--- src/rtl/dm_access_seq.sv ---
// dm_access_seq: data-memory access sequencer between the CPU memory stage and a
// word-only, single-port synchronous data memory. It handles one request at a time.
// Word accesses must be aligned. Misaligned word accesses return an error without
// touching memory. Byte stores are done as a read-modify-write. Byte loads return the
// selected lane zero-extended. Every output is registered.
//
// Ports:
//   clk, reset        system clock; synchronous active-high reset
//   req_*             request channel (valid/ready handshake; we, byte, addr, wdata)
//   resp_*            single-cycle response pulse with read data and error flag
//   mem_*             synchronous memory port; read data arrives the cycle after a read

module dm_access_seq (
    input  logic        clk,
    input  logic        reset,
    input  logic        req_valid,
    output logic        req_ready,
    input  logic        req_we,
    input  logic        req_byte,
    input  logic [31:0] req_addr,
    input  logic [31:0] req_wdata,
    output logic        resp_valid,
    output logic [31:0] resp_rdata,
    output logic        resp_err,
    output logic        mem_en,
    output logic        mem_we,
    output logic [31:0] mem_addr,
    output logic [31:0] mem_wdata,
    input  logic [31:0] mem_rdata
);

    typedef enum logic [2:0] {StIdle, StRd, StRcap, StWr, StResp} state_e;

    state_e     state_q;
    logic       we_q;
    logic       byte_q;
    logic [1:0] lane_q;
    logic [7:0] wbyte_q;

    // Lane 0 is bits [7:0] and lane 3 is bits [31:24].
    function automatic logic [7:0] lane_sel(input logic [31:0] w, input logic [1:0] lane);
        logic [7:0] b;
        case (lane)
            2'd0:    b = w[7:0];
            2'd1:    b = w[15:8];
            2'd2:    b = w[23:16];
            default: b = w[31:24];
        endcase
        return b;
    endfunction

    function automatic logic [31:0] lane_merge(input logic [31:0] w, input logic [1:0] lane,
                                               input logic [7:0] b);
        logic [31:0] r;
        r = w;
        case (lane)
            2'd0:    r[7:0]   = b;
            2'd1:    r[15:8]  = b;
            2'd2:    r[23:16] = b;
            default: r[31:24] = b;
        endcase
        return r;
    endfunction

    // Outputs are set on the edge that enters a state, so they are valid for that state.
    // The read word is captured directly into resp_rdata (loads) or mem_wdata (byte
    // stores), and those registers act as the read buffer.
    always_ff @(posedge clk) begin
        if (reset) begin
            state_q    <= StIdle;
            req_ready  <= 1'b1;
            resp_valid <= 1'b0;
            resp_rdata <= 32'h0;
            resp_err   <= 1'b0;
            mem_en     <= 1'b0;
            mem_we     <= 1'b0;
            mem_addr   <= 32'h0;
            mem_wdata  <= 32'h0;
            we_q       <= 1'b0;
            byte_q     <= 1'b0;
            lane_q     <= 2'd0;
            wbyte_q    <= 8'h0;
        end else begin
            // These outputs are pulses. mem_addr and the resp data hold their values.
            resp_valid <= 1'b0;
            mem_en     <= 1'b0;
            mem_we     <= 1'b0;
            mem_wdata  <= 32'h0;

            case (state_q)
                StIdle: begin
                    if (req_valid && req_ready) begin
                        req_ready <= 1'b0;
                        we_q      <= req_we;
                        byte_q    <= req_byte;
                        lane_q    <= req_addr[1:0];
                        wbyte_q   <= req_wdata[7:0];
                        if (!req_byte && (req_addr[1:0] != 2'b00)) begin
                            state_q    <= StResp;
                            resp_valid <= 1'b1;
                            resp_rdata <= 32'h0;
                            resp_err   <= 1'b1;
                        end else if (req_we && !req_byte) begin
                            state_q   <= StWr;
                            mem_en    <= 1'b1;
                            mem_we    <= 1'b1;
                            mem_addr  <= {req_addr[31:2], 2'b00};
                            mem_wdata <= req_wdata;
                        end else begin
                            state_q  <= StRd;
                            mem_en   <= 1'b1;
                            mem_addr <= {req_addr[31:2], 2'b00};
                        end
                    end
                end

                StRd: begin
                    state_q <= StRcap;
                end

                StRcap: begin
                    if (!we_q) begin
                        state_q    <= StResp;
                        resp_valid <= 1'b1;
                        resp_err   <= 1'b0;
                        resp_rdata <= byte_q ? {24'h0, lane_sel(mem_rdata, lane_q)}
                                             : mem_rdata;
                    end else begin
                        // Only byte stores reach RCAP with we set.
                        state_q   <= StWr;
                        mem_en    <= 1'b1;
                        mem_we    <= 1'b1;
                        mem_wdata <= lane_merge(mem_rdata, lane_q, wbyte_q);
                    end
                end

                StWr: begin
                    state_q    <= StResp;
                    resp_valid <= 1'b1;
                    resp_rdata <= 32'h0;
                    resp_err   <= 1'b0;
                end

                StResp: begin
                    state_q   <= StIdle;
                    req_ready <= 1'b1;
                end

                default: begin
                    state_q   <= StIdle;
                    req_ready <= 1'b1;
                end
            endcase
        end
    end

endmodule

--- config.mk ---
export PLATFORM = asap7
export DESIGN_NAME = dm_access_seq
export DESIGN_NICKNAME = d
export VERILOG_FILES = /design/src/rtl/dm_access_seq.sv
export SDC_FILE = /design/constraint.sdc
export NUM_CORES = 1
export LEC_CHECK = 0
export ABC_AREA = 1
export ABC_CLOCK_PERIOD_IN_PS = 210
export BUFFER_PORTS_ARGS = -buffer_cell BUFx2_ASAP7_75t_R
export CAP_MARGIN = 10
export CORE_MARGIN = 2
export CORE_UTILIZATION = 43
export CORNER = BC
export CTS_CLUSTER_DIAMETER = 5
export DETAILED_ROUTE_END_ITERATION = 12
export GPL_TIMING_DRIVEN = 0
export PLACE_DENSITY = 0.79
export SYNTH_ARGS = -nofsm -noshare
export SYNTH_HDL_FRONTEND = slang
export SYNTH_SLANG_ARGS = --single-unit
--- constraint.sdc ---
# times in ps, capacitances in fF
create_clock -name clk -period 210 [get_ports clk]
set_input_delay 31.5 -clock clk [delete_from_list [all_inputs] [get_ports clk]]
set_output_delay 31.5 -clock clk [all_outputs]
set_load 0.5 [all_outputs]
Word level (Yosys, flattened, before mapping)
Index checks and enable logic that the tools add are counted.

Bits in registers: 114. Input port bits: 101. Output and inout port bits: 101. Logic and storage cells: 75.

Equal/unequal tests: 8. Multiplexer cells: 38. Bitwise logic cells: 2. Reduce and logical (&&, ||, !) cells: 14.

Operator list (count): $mux W32 (8); $pmux W32 S3 (1); $pmux W32 S2 (1); $mux W8 (4); $pmux W8 S3 (1); $mux W1 (13); $pmux W3 S4 (1); $mux W3 (3); $eq A3 B2 Y1 const B (2); $ne A2 B2 Y1 const B (3); $pmux W1 S2 (3); $pmux W1 S3 (2); $reduce_or A3 Y1 (2); $reduce_and A2 Y1 (2); $reduce_and A4 Y1 (1); $eq A3 B1 Y1 const B (1); $logic_and A1 B1 Y1 (3); $logic_not A3 Y1 (1); $reduce_and A3 Y1 (1); $reduce_bool A3 Y1 (1); $eq A2 B1 Y1 const B (1); $eq A2 B2 Y1 const B (1); $logic_not A2 Y1 (1); $mux W2 (1); 3 further kinds (4).

Longest topological paths before layout
Gate-level depths: netlist (run 1).

Depth in word-level cells: 6. Gate-level depth with buffers: 8. Gate-level depth less buffers: 7.

Worst setup path before layout (run 1)
Ideal clock, no wire load.

Kind: register to register. Start point: register state_q[2]. End point: register resp_rdata[10]. Library setup time: 11.6 ps. Arrival time: 174.0 ps. Required time: 198.4 ps. Path slack: 24.3 ps. Stages on the path, launching flop included: 8. Path buffers: 1. Clock period less this slack: 185.7 ps. Path through: DFFHQNx1 INVx2 NOR2x2 NAND3x2 OAI21x1 BUFx3 OAI21x1 AOI21x1.

Word-level cells in the longest chain between the ends: 3. Elaborated cells between the ends (all ways): 9. Those cells by class: eq/ne: 5; mux: 1; reduce/logical: 3.

Ends and longest elaborated chain: start, declared (line 34) `state_e state_q;`; start signal, assigned (line 70) `state_q <= StIdle;`; start signal, assigned (line 99) `state_q <= StResp;`; start signal, assigned (line 104) `state_q <= StWr;`; $eq A3 B2 Y1 / $logic_not A3 Y1 (equally long branches) (line 90) `case (state_q)`; $ne A2 B2 Y1 (no line) / $reduce_bool A3 Y1 (equally long branches); $reduce_and A4 Y1 (no line); end signal, assigned (line 126) `resp_rdata <= byte_q ? {24'h0, lane_sel(mem_rdata, lane_q)}`; end, declared (line 23) `output logic [31:0] resp_rdata,`.

Several ways; a longest one is shown, not always the timed one. A chain may end at the register's enable or synchronous reset.

Worst setup path in the final report (run 1)
Start point: register state_q[0]. End point: register mem_wdata[10].

Word-level cells in the longest chain between the ends: 2. Elaborated cells between the ends (all ways): 3. Those cells by class: eq/ne: 1; mux: 1; reduce/logical: 1.

Ends and longest elaborated chain: $eq A3 B2 Y1 / $logic_not A3 Y1 (equally long branches) (line 90); $pmux W32 S2 * (line 90); end signal, assigned (line 108) `mem_wdata <= req_wdata;`; end signal, assigned (line 133) `mem_wdata <= lane_merge(mem_rdata, lane_q, wbyte_q);`; end, declared (line 28) `output logic [31:0] mem_wdata,`.

Every way passes the cells marked *; elsewhere a longest branch is shown, timed or not.

==> impl_metrics.json, run 1 <==
{
  "status": "complete, no violations",
  "yosys.area.top_type": "DFFHQNx1",
  "vias": 7636,
  "drive_above_1_share": 0.430,
  "fin_nets": 1180,
  "yosys_warnings": 1,
  "detail_route.iter0.violations": 109,
  "path_clk_slew_ps": 11,
  "worst_pin_slew_ps": 65.4,
  "cp.arrival_ps": 258,
  "slew_headroom": 0.796,
  "p_per_area_mw_per_mm2": 24300,
  "grt-ovfl-total": 0,
  "yosys-top-cells-area": "DFFHQNx1, AOI21x1, INVx1",
  "setup-tns-final_ps": 0,
  "fillers": 1058,
  "fmax_ghz": 4.91,
  "p_leak_nw": 75.2,
  "htreeDepth": 4,
  "remaining_drc_errors": 0,
  "min_period_over_period": 0.971,
  "cpPeakStageDelay_ps": 36,
  "critPathSlowestCell": "DFFHQNx1",
  "ios": 202,
  "syn_to_final_growth_pct": 34.0,
  "std_cell_rows": 53,
  "setup_violations": 0,
  "rsz0062_at_grt": "no",
  "cts_buffer_depth": 2,
  "wl_m4_um": 290,
  "synthArstFlopShare": 0,
  "hold_class": "primary input to flop",
  "start_util": 0.443,
  "die_width_um": 18.6,
  "die_h_um": 18.6,
  "postLayoutCellArea_um2": 123,
  "n_antenna_cell": 0,
  "skew_ps": 2.82,
  "worst-endpoint-required_ps": 264,
  "grt_use_total": 0.0876,
  "setup_slack_ps": 6.16,
  "wl_per_cell_um": 2.12,
  "final_common_cell": "BUFx2",
  "synth.top_cell.area_share": 0.361,
  "drt-total-wl_mm": 2.53,
  "numClockSinks": 114,
  "cap_viol_max_count": 0,
  "placed_area_um2": 110,
  "route.m3.wl_mm": 1.20,
  "mostFrequentLayoutCells": "BUFx2, INVx1, AOI21x1",
  "coreArea_um2": 208,
  "place_ws_ps": 8.34,
  "design.die.area_um2": 347,
  "ys_ff_latch": 114,
  "syn-mean-instance-area_um2": 0.122,
  "grt_start_max_net_pins": 17,
  "gp_congestion": 0.602,
  "min_period_ps": 204,
  "crit_fanout": 10,
  "cts_tree": "done",
  "synth_sequential_area_ratio": 0.361,
  "synth.cell_area_um2": 92.0,
  "ir_drop_uv": 8600,
  "cts_buffers": 17,
  "start_kind": "flop",
  "synthDistinctLibCells": 26,
  "ant_nets": 0,
  "grt_pass1_vias": 7330,
  "vias_per_cell": 6.37,
  "drt_pass1_iterations": 3,
  "grt_pass1_wl_mm": 3.83,
  "syn-instance-count": 757,
  "clk_root_buffer_cell": "BUFx4",
  "post-dp-hpwl_mm": 1.98,
  "cp-end-kind": "flop",
  "m2_length_um": 880,
  "insertion_delay_ps": 62,
  "io_buffers": 198,
  "path_cells": "BUFx3 > AND3x2 > NAND2x2 > INVx3 > BUFx4f > NAND3x1 > AOI21x1 > BUFx2",
  "hold_viol_final": 0,
  "path_class": "flop to flop",
  "finalMaxSlewViolations": 0,
  "synthFlopType": "DFFHQNx1"
}
==> metal layers <==
layer	share of wire	vias up	GRT usage
M1	-	3060	-
M2	0.35	3938	0.172
M3	0.47	497	0.178
M4	0.11	139	0.0436
M5	0.064	2	0.0355
M6	0	0	0
M7	0	-	0
==> cell usage after synthesis (8+ instances only) <==
cell type and instances:
AO21x1 26, AOI21x1 116, BUFx2 39, BUFx3 10, DFFHQNx1 114, INVx1 167
NAND2x1 56, NAND3x1 40, NOR2x1 23, NOR3x1 8, OA21x2 70, OAI21x1 50
OR5x1 16
==> registers in the layout (all words and copies together), names as in the netlist <==
name,cells
mem_wdata,32
resp_rdata,32
mem_addr,30
wbyte_q,8
state_q,3
lane_q,2
byte_q,1
mem_en,1
mem_we,1
req_ready,1
resp_err,1
resp_valid,1
we_q,1
==> stage by stage <==
| step | power, mW | hold WS, ps | util | std cells |
|---|---|---|---|---|
| final | 3.00 | 1.39 | 0.593 | 1198 |
| after global routing | 3.07 | 0.125 | 0.593 | 1198 |
| after CTS | 3.00 | 0.0627 | 0.592 | 1195 |
| after detailed placement | 1.82 | 37.0 | 0.527 | 1062 |
| after global placement | 1.82 | 36.2 | 0.527 | 1062 |
| after floorplan | 1.64 | 35.2 | - | 758 |
==> power by group <==
part           internal, mW  total (mW)  switching, mW
sequential            0.945       0.971         0.0260
clock                 0.763        1.15          0.390
combinational         0.332       0.872          0.541
==> area by class of cell <==
type | instances | area (um^2) | area share
buffer | 57 | 4.71 | 0.0382
timing repair buffer | 302 | 22.0 | 0.178
inverter | 170 | 7.49 | 0.0608
tie | 2 | 0.0875 | 0.000709
sequential | 114 | 33.2 | 0.270
clock inverter | 6 | 0.583 | 0.00473
multi-input combinational | 415 | 46.6 | 0.377
tap | 106 | 3.09 | 0.0251
clock buffer | 26 | 5.57 | 0.0452
==> critical path, delay by kind of cell, from the launching register on <==
kind	cells	cell delay, ps
compound gates	1	11
buf+inv	4	82
flops	1	36
simple gates	3	58
==> what timing repair did <==
item	CTS	global route
setup endpoints to repair	0	6
setup buffers	0	0
hold buffers	101	3
gates resized for setup	0	1
hold endpoints to repair	85	3
==> worst paths after layout <==
kind                startpoint       endpoint  slack, ps  cells past startpoint
setup reg to reg    state_q[0]  mem_wdata[10]          6                      8
setup / recovery    state_q[0]  mem_wdata[10]          6                      8
hold / removal    mem_rdata[3]  resp_rdata[3]          1                      4
hold reg to reg       resp_err       resp_err         37                      1
==> cell families after synthesis <==
kind of cell,synth area share
compound gates,0.315
buf+inv,0.132
flops,0.361
other cells,0.000475
simple gates,0.191
Note: power is estimated with default switching activity, not from simulation.
==> run 2: changes to the inputs <==
--- a/config.mk
+++ b/config.mk
@@ -10,12 +10,13 @@
 export BUFFER_PORTS_ARGS = -buffer_cell BUFx2_ASAP7_75t_R
 export CAP_MARGIN = 10
 export CORE_MARGIN = 2
-export CORE_UTILIZATION = 43
+export CORE_UTILIZATION = 54
 export CORNER = BC
 export CTS_CLUSTER_DIAMETER = 5
 export DETAILED_ROUTE_END_ITERATION = 12
 export GPL_TIMING_DRIVEN = 0
-export PLACE_DENSITY = 0.79
+export MAX_ROUTING_LAYER = M5
+export PLACE_DENSITY = 0.93
 export SYNTH_ARGS = -nofsm -noshare
 export SYNTH_HDL_FRONTEND = slang
 export SYNTH_SLANG_ARGS = --single-unit
==> impl_metrics.json, run 2 (same netlist as run 1, synthesis figures left out) <==
{
  "top_regs": "mem_wdata x32, resp_rdata x32, mem_addr x30",
  "hold_class": "primary input to flop",
  "drt-total-wl_mm": 2.68,
  "setup-tns-final_ps": 0,
  "worst_pin_slew_ps": 63.4,
  "path_clk_slew_ps": 12,
  "mostFrequentLayoutCells": "BUFx2, INVx1, AOI21x1",
  "switching_share": 0.313,
  "crit_fanout": 10,
  "die_h_um": 17.1,
  "cpPeakStageDelay_ps": 40,
  "start_kind": "flop",
  "cp.arrival_ps": 257,
  "insertion_delay_ps": 61,
  "min_period_ps": 201,
  "numClockSinks": 114,
  "rsz0062_at_grt": "no",
  "p_leak_nw": 74.3,
  "ios": 202,
  "htreeDepth": 4,
  "std_cell_rows": 47,
  "fillers": 635,
  "remaining_drc_errors": 0,
  "drt_pass1_iterations": 4,
  "drive_above_1_share": 0.419,
  "fin_nets": 1160,
  "hold_viol_final": 0,
  "slew_headroom": 0.802,
  "die_width_um": 17.1,
  "ant_nets": 0,
  "grt-ovfl-total": 0,
  "seq_area_um2": 33.2,
  "power.total_mw": 3.01,
  "design.die.area_um2": 291,
  "post-dp-hpwl_mm": 1.94,
  "n_antenna_cell": 0,
  "start_util": 0.560,
  "pwr-share-clk": 0.384,
  "grt_pass1_vias": 7529,
  "grt_start_max_net_pins": 17,
  "power.internal_mw": 2.06,
  "cts_tree": "done",
  "io_buffers": 198,
  "vias_per_cell": 6.83,
  "clk_root_buffer_cell": "BUFx4",
  "worst-endpoint-required_ps": 267,
  "comb_power_share": 0.293,
  "setup_violations": 0,
  "syn_to_final_growth_pct": 32.1,
  "cts_buffer_depth": 2,
  "placed_area_um2": 109,
  "postLayoutCellArea_um2": 122,
  "vias": 7958,
  "finalMaxSlewViolations": 0,
  "status": "complete, no violations",
  "final_common_cell": "BUFx2",
  "sequentialPowerShare": 0.323,
  "grt_pass1_wl_mm": 3.96,
  "grt_use_total": 0.143,
  "p_per_area_mw_per_mm2": 24700,
  "power_switching_mw": 0.942,
  "skew_ps": 3.02,
  "cts_buffers": 17,
  "path_class": "flop to flop",
  "detail_route.iter0.violations": 268,
  "path_cells": "BUFx4f > NAND2x1 > INVx1 > BUFx2 > NAND2x1 > AO21x1 > AOI21x1 > BUFx2",
  "multi_input_area_um2": 46.6,
  "critPathSlowestCell": "DFFHQNx1",
  "fmax_ghz": 4.98,
  "cp-end-kind": "flop",
  "wl_per_cell_um": 2.30,
  "gp_congestion": 0.629,
  "ir_drop_uv": 8620,
  "cap_viol_max_count": 0,
  "coreArea_um2": 164,
  "min_period_over_period": 0.957
}
## run 2: power groups by stage
stage                     clock network, mW  registers [mW]  logic [mW]
after floorplan                           0           0.994       0.644
after global placement                    0           0.995       0.815
after detailed placement                  0           0.996       0.823
after CTS                              1.15           0.973       0.860
after global routing                   1.18           0.975       0.912
final                                  1.15           0.972       0.880
## run 2: final timing paths
kind,end,slack [ps],cells after the start,startpoint
worst max register to register,mem_wdata[14],9,8,lane_q[1]
worst min-delay path,mem_wdata[23],1,4,mem_rdata[23]
worst max-delay path,mem_wdata[14],9,8,lane_q[1]
worst min register to register,resp_err,38,1,resp_err
## run 2: metrics by stage
stage,setup slack [ps],util,instances,hold slack [ps]
3_3_place_gp,9.40,0.664,1050,36.4
4_1_cts,6.78,0.736,1159,0.00477
5_1_grt,0.657,0.739,1165,0.0737
2_1_floorplan,24.3,-,758,35.2
3_5_place_dp,4.54,0.664,1050,37.4
6_report,9.13,0.739,1165,1.02
## run 2: per-layer routing
layer	wire length [um]	vias up	track usage	part of all wire
M7	0	-	-	0
M6	0	0	-	0
M5	192	0	0.0492	0.072
M4	342	165	0.0455	0.13
M3	1290	667	0.225	0.48
M2	851	4107	0.217	0.32
M1	-	3019	-	-
## run 2: area by class of cell
type,count,share of cell area
multi-input cells,415,0.383
flip-flops and latches,114,0.274
repair buffers,282,0.169
inverters,170,0.0617
clock buffers,28,0.0483
plain buffers,57,0.0387
well taps,94,0.0226
clock inverters,3,0.00204
tie cells,2,0.000720
## run 2: critical path: cells and delay by family (launching register included)
| family | cells | cell delay (ps) |
|---|---|---|
| and+or+nand+nor | 2 | 36 |
| buffers and inverters | 4 | 90 |
| DFF | 1 | 40 |
| AOI/OAI and AO/OA | 2 | 26 |
## run 2: what timing repair did
action | in CTS | in global routing
setup buffers | 0 | 2
hold buffers | 78 | 4
gates resized for setup | 0 | 1
hold endpoints to repair | 84 | 4
endpoints found under the setup margin | 0 | 4
==> run 3: changes to the inputs <==
--- a/config.mk
+++ b/config.mk
@@ -17,6 +17,7 @@
 export GPL_TIMING_DRIVEN = 0
 export MAX_ROUTING_LAYER = M5
 export PLACE_DENSITY = 0.93
+export SETUP_SLACK_MARGIN = 10.0
 export SYNTH_ARGS = -nofsm -noshare
 export SYNTH_HDL_FRONTEND = slang
 export SYNTH_SLANG_ARGS = --single-unit
==> impl_metrics.json, run 3 (same netlist as run 1, synthesis figures left out) <==
{
  "ff2ff_setup_slack_ps": 15,
  "fillers": 641,
  "cts_buffers": 17,
  "setup_slack_ps": 14.6,
  "finalMaxSlewViolations": 0,
  "p_per_area_mw_per_mm2": 24700,
  "min_period_ps": 195,
  "io_buffers": 198,
  "rr_endpoint": "mem_wdata[31]",
  "slew_headroom": 0.802,
  "crit_path_start": "lane_q[0]",
  "ant_nets": 0,
  "mostFrequentLayoutCells": "BUFx2, INVx1, AOI21x1",
  "worst-endpoint-required_ps": 259,
  "coreArea_um2": 164,
  "start_kind": "flop",
  "multi_input_area_um2": 46.6,
  "fmax_ghz": 5.12,
  "remaining_drc_errors": 0,
  "n_antenna_cell": 0,
  "cp.arrival_ps": 244,
  "timing.rr.start": "lane_q[0]",
  "p_leak_nw": 74.5,
  "skew_ps": 2.83,
  "path_clk_slew_ps": 11,
  "grt_pass1_wl_mm": 4.02,
  "cp_common_cell": "AOI21x1",
  "top_regs": "mem_wdata x32, resp_rdata x32, mem_addr x30",
  "setup-tns-final_ps": 0,
  "cp-end-kind": "flop",
  "post-dp-hpwl_mm": 1.94,
  "gp_congestion": 0.629,
  "wl_per_cell_um": 2.32,
  "r2r_cells": 7,
  "worstHoldStart": "req_wdata[8]",
  "numClockSinks": 114,
  "htreeDepth": 4,
  "grt-ovfl-total": 0,
  "hold_class": "primary input to flop",
  "die_h_um": 17.1,
  "grt_pass1_vias": 7567,
  "vias_per_cell": 6.85,
  "fin_nets": 1160,
  "detail_route.iter0.violations": 203,
  "power.total_mw": 3.01,
  "path_class": "flop to flop",
  "clk_root_buffer_cell": "BUFx4",
  "min_period_over_period": 0.930,
  "status": "complete, no violations",
  "cp-endpoint": "mem_wdata[31]",
  "postLayoutCellArea_um2": 122,
  "grt_use_total": 0.145,
  "drt-total-wl_mm": 2.70,
  "start_util": 0.560,
  "cts_tree": "done",
  "worst_pin_slew_ps": 63.3,
  "cpPeakStageDelay_ps": 38,
  "rsz0062_at_grt": "no",
  "ios": 202,
  "hold_viol_final": 0,
  "drt_pass1_iterations": 4,
  "grt_start_max_net_pins": 17,
  "setup_violations": 0,
  "design.die.area_um2": 291,
  "die_width_um": 17.1,
  "cts_buffer_depth": 2,
  "cap_viol_max_count": 0,
  "path_cells": "INVx1 > BUFx2 > NAND2x1 > BUFx3 > AOI21x1 > OAI21x1 > AOI21x1",
  "critPathSlowestCell": "DFFHQNx1",
  "ir_drop_uv": 8610,
  "seq_area_um2": 33.2,
  "place_ws_ps": 4.54,
  "placed_area_um2": 109,
  "std_cell_rows": 47,
  "min_path_cells": 4,
  "syn_to_final_growth_pct": 32.1,
  "vias": 7984,
  "final_common_cell": "BUFx2",
  "drive_above_1_share": 0.419,
  "insertion_delay_ps": 61,
  "crit_fanout": 10
}
[run 3: cell types whose count changed in the layout (fill, tap and decap cells not counted)]
cell	before	now
BUFx4f	5	6
BUFx3	12	13
BUFx2	321	319
[run 3: layer usage]
layer / up-vias / part of all wire / track usage / routed length [um]
M7: - / 0 / - / 0
M6: 0 / 0 / - / 0
M5: 0 / 0.073 / 0.0507 / 198
M4: 166 / 0.12 / 0.0455 / 335
M3: 684 / 0.48 / 0.228 / 1300
M2: 4115 / 0.32 / 0.220 / 862
M1: 3019 / - / - / -
[run 3: worst min-delay path by stage]
stage / slack, ps / to
final: 0.8 / mem_wdata[8]
after global routing: 0.008 / mem_wdata[8]
after CTS: 0.003 / mem_wdata[21]
after detailed placement: 37 / resp_err
after global placement: 36 / resp_err
after floorplan: 35 / resp_err
[run 3: power breakdown]
part	internal, mW	total [mW]	switching, mW
sequential	0.945	0.972	0.0271
combinational	0.330	0.880	0.550
clock	0.789	1.16	0.367
total	2.06	3.01	0.945
[run 3: stage by stage]
| stage | util | hold slack (ps) | instances |
|---|---|---|---|
| CTS | 0.738 | 0.00323 | 1162 |
| floorplan | - | 35.2 | 758 |
| finish | 0.739 | 0.844 | 1165 |
| global placement | 0.664 | 36.4 | 1050 |
| detailed placement | 0.664 | 37.4 | 1050 |
| global route | 0.739 | 0.00801 | 1165 |
[run 3: layout make-up]
cell class / count / area share
tie: 2 / 0.000719
multi-input combinational: 415 / 0.383
buffer: 57 / 0.0391
inverter: 170 / 0.0616
sequential: 114 / 0.273
tap: 94 / 0.0225
timing repair buffer: 282 / 0.169
clock inverter: 3 / 0.00204
clock buffer: 28 / 0.0483
[run 3: critical path: cells and delay by family (launching register included)]
kind                   cells  cell delay (ps)
buffers and inverters      3               71
AND/OR/NAND/NOR            1               28
flip-flops                 1               38
AO/OA/AOI/OAI              3               39
[run 3: what timing repair did]
action	4_1_cts	5_1_grt
endpoints found under the hold margin	84	3
setup endpoints to repair	4	15
pin swaps	1	0
setup buffers	3	0
hold buffers	78	3
gates resized for setup	0	3
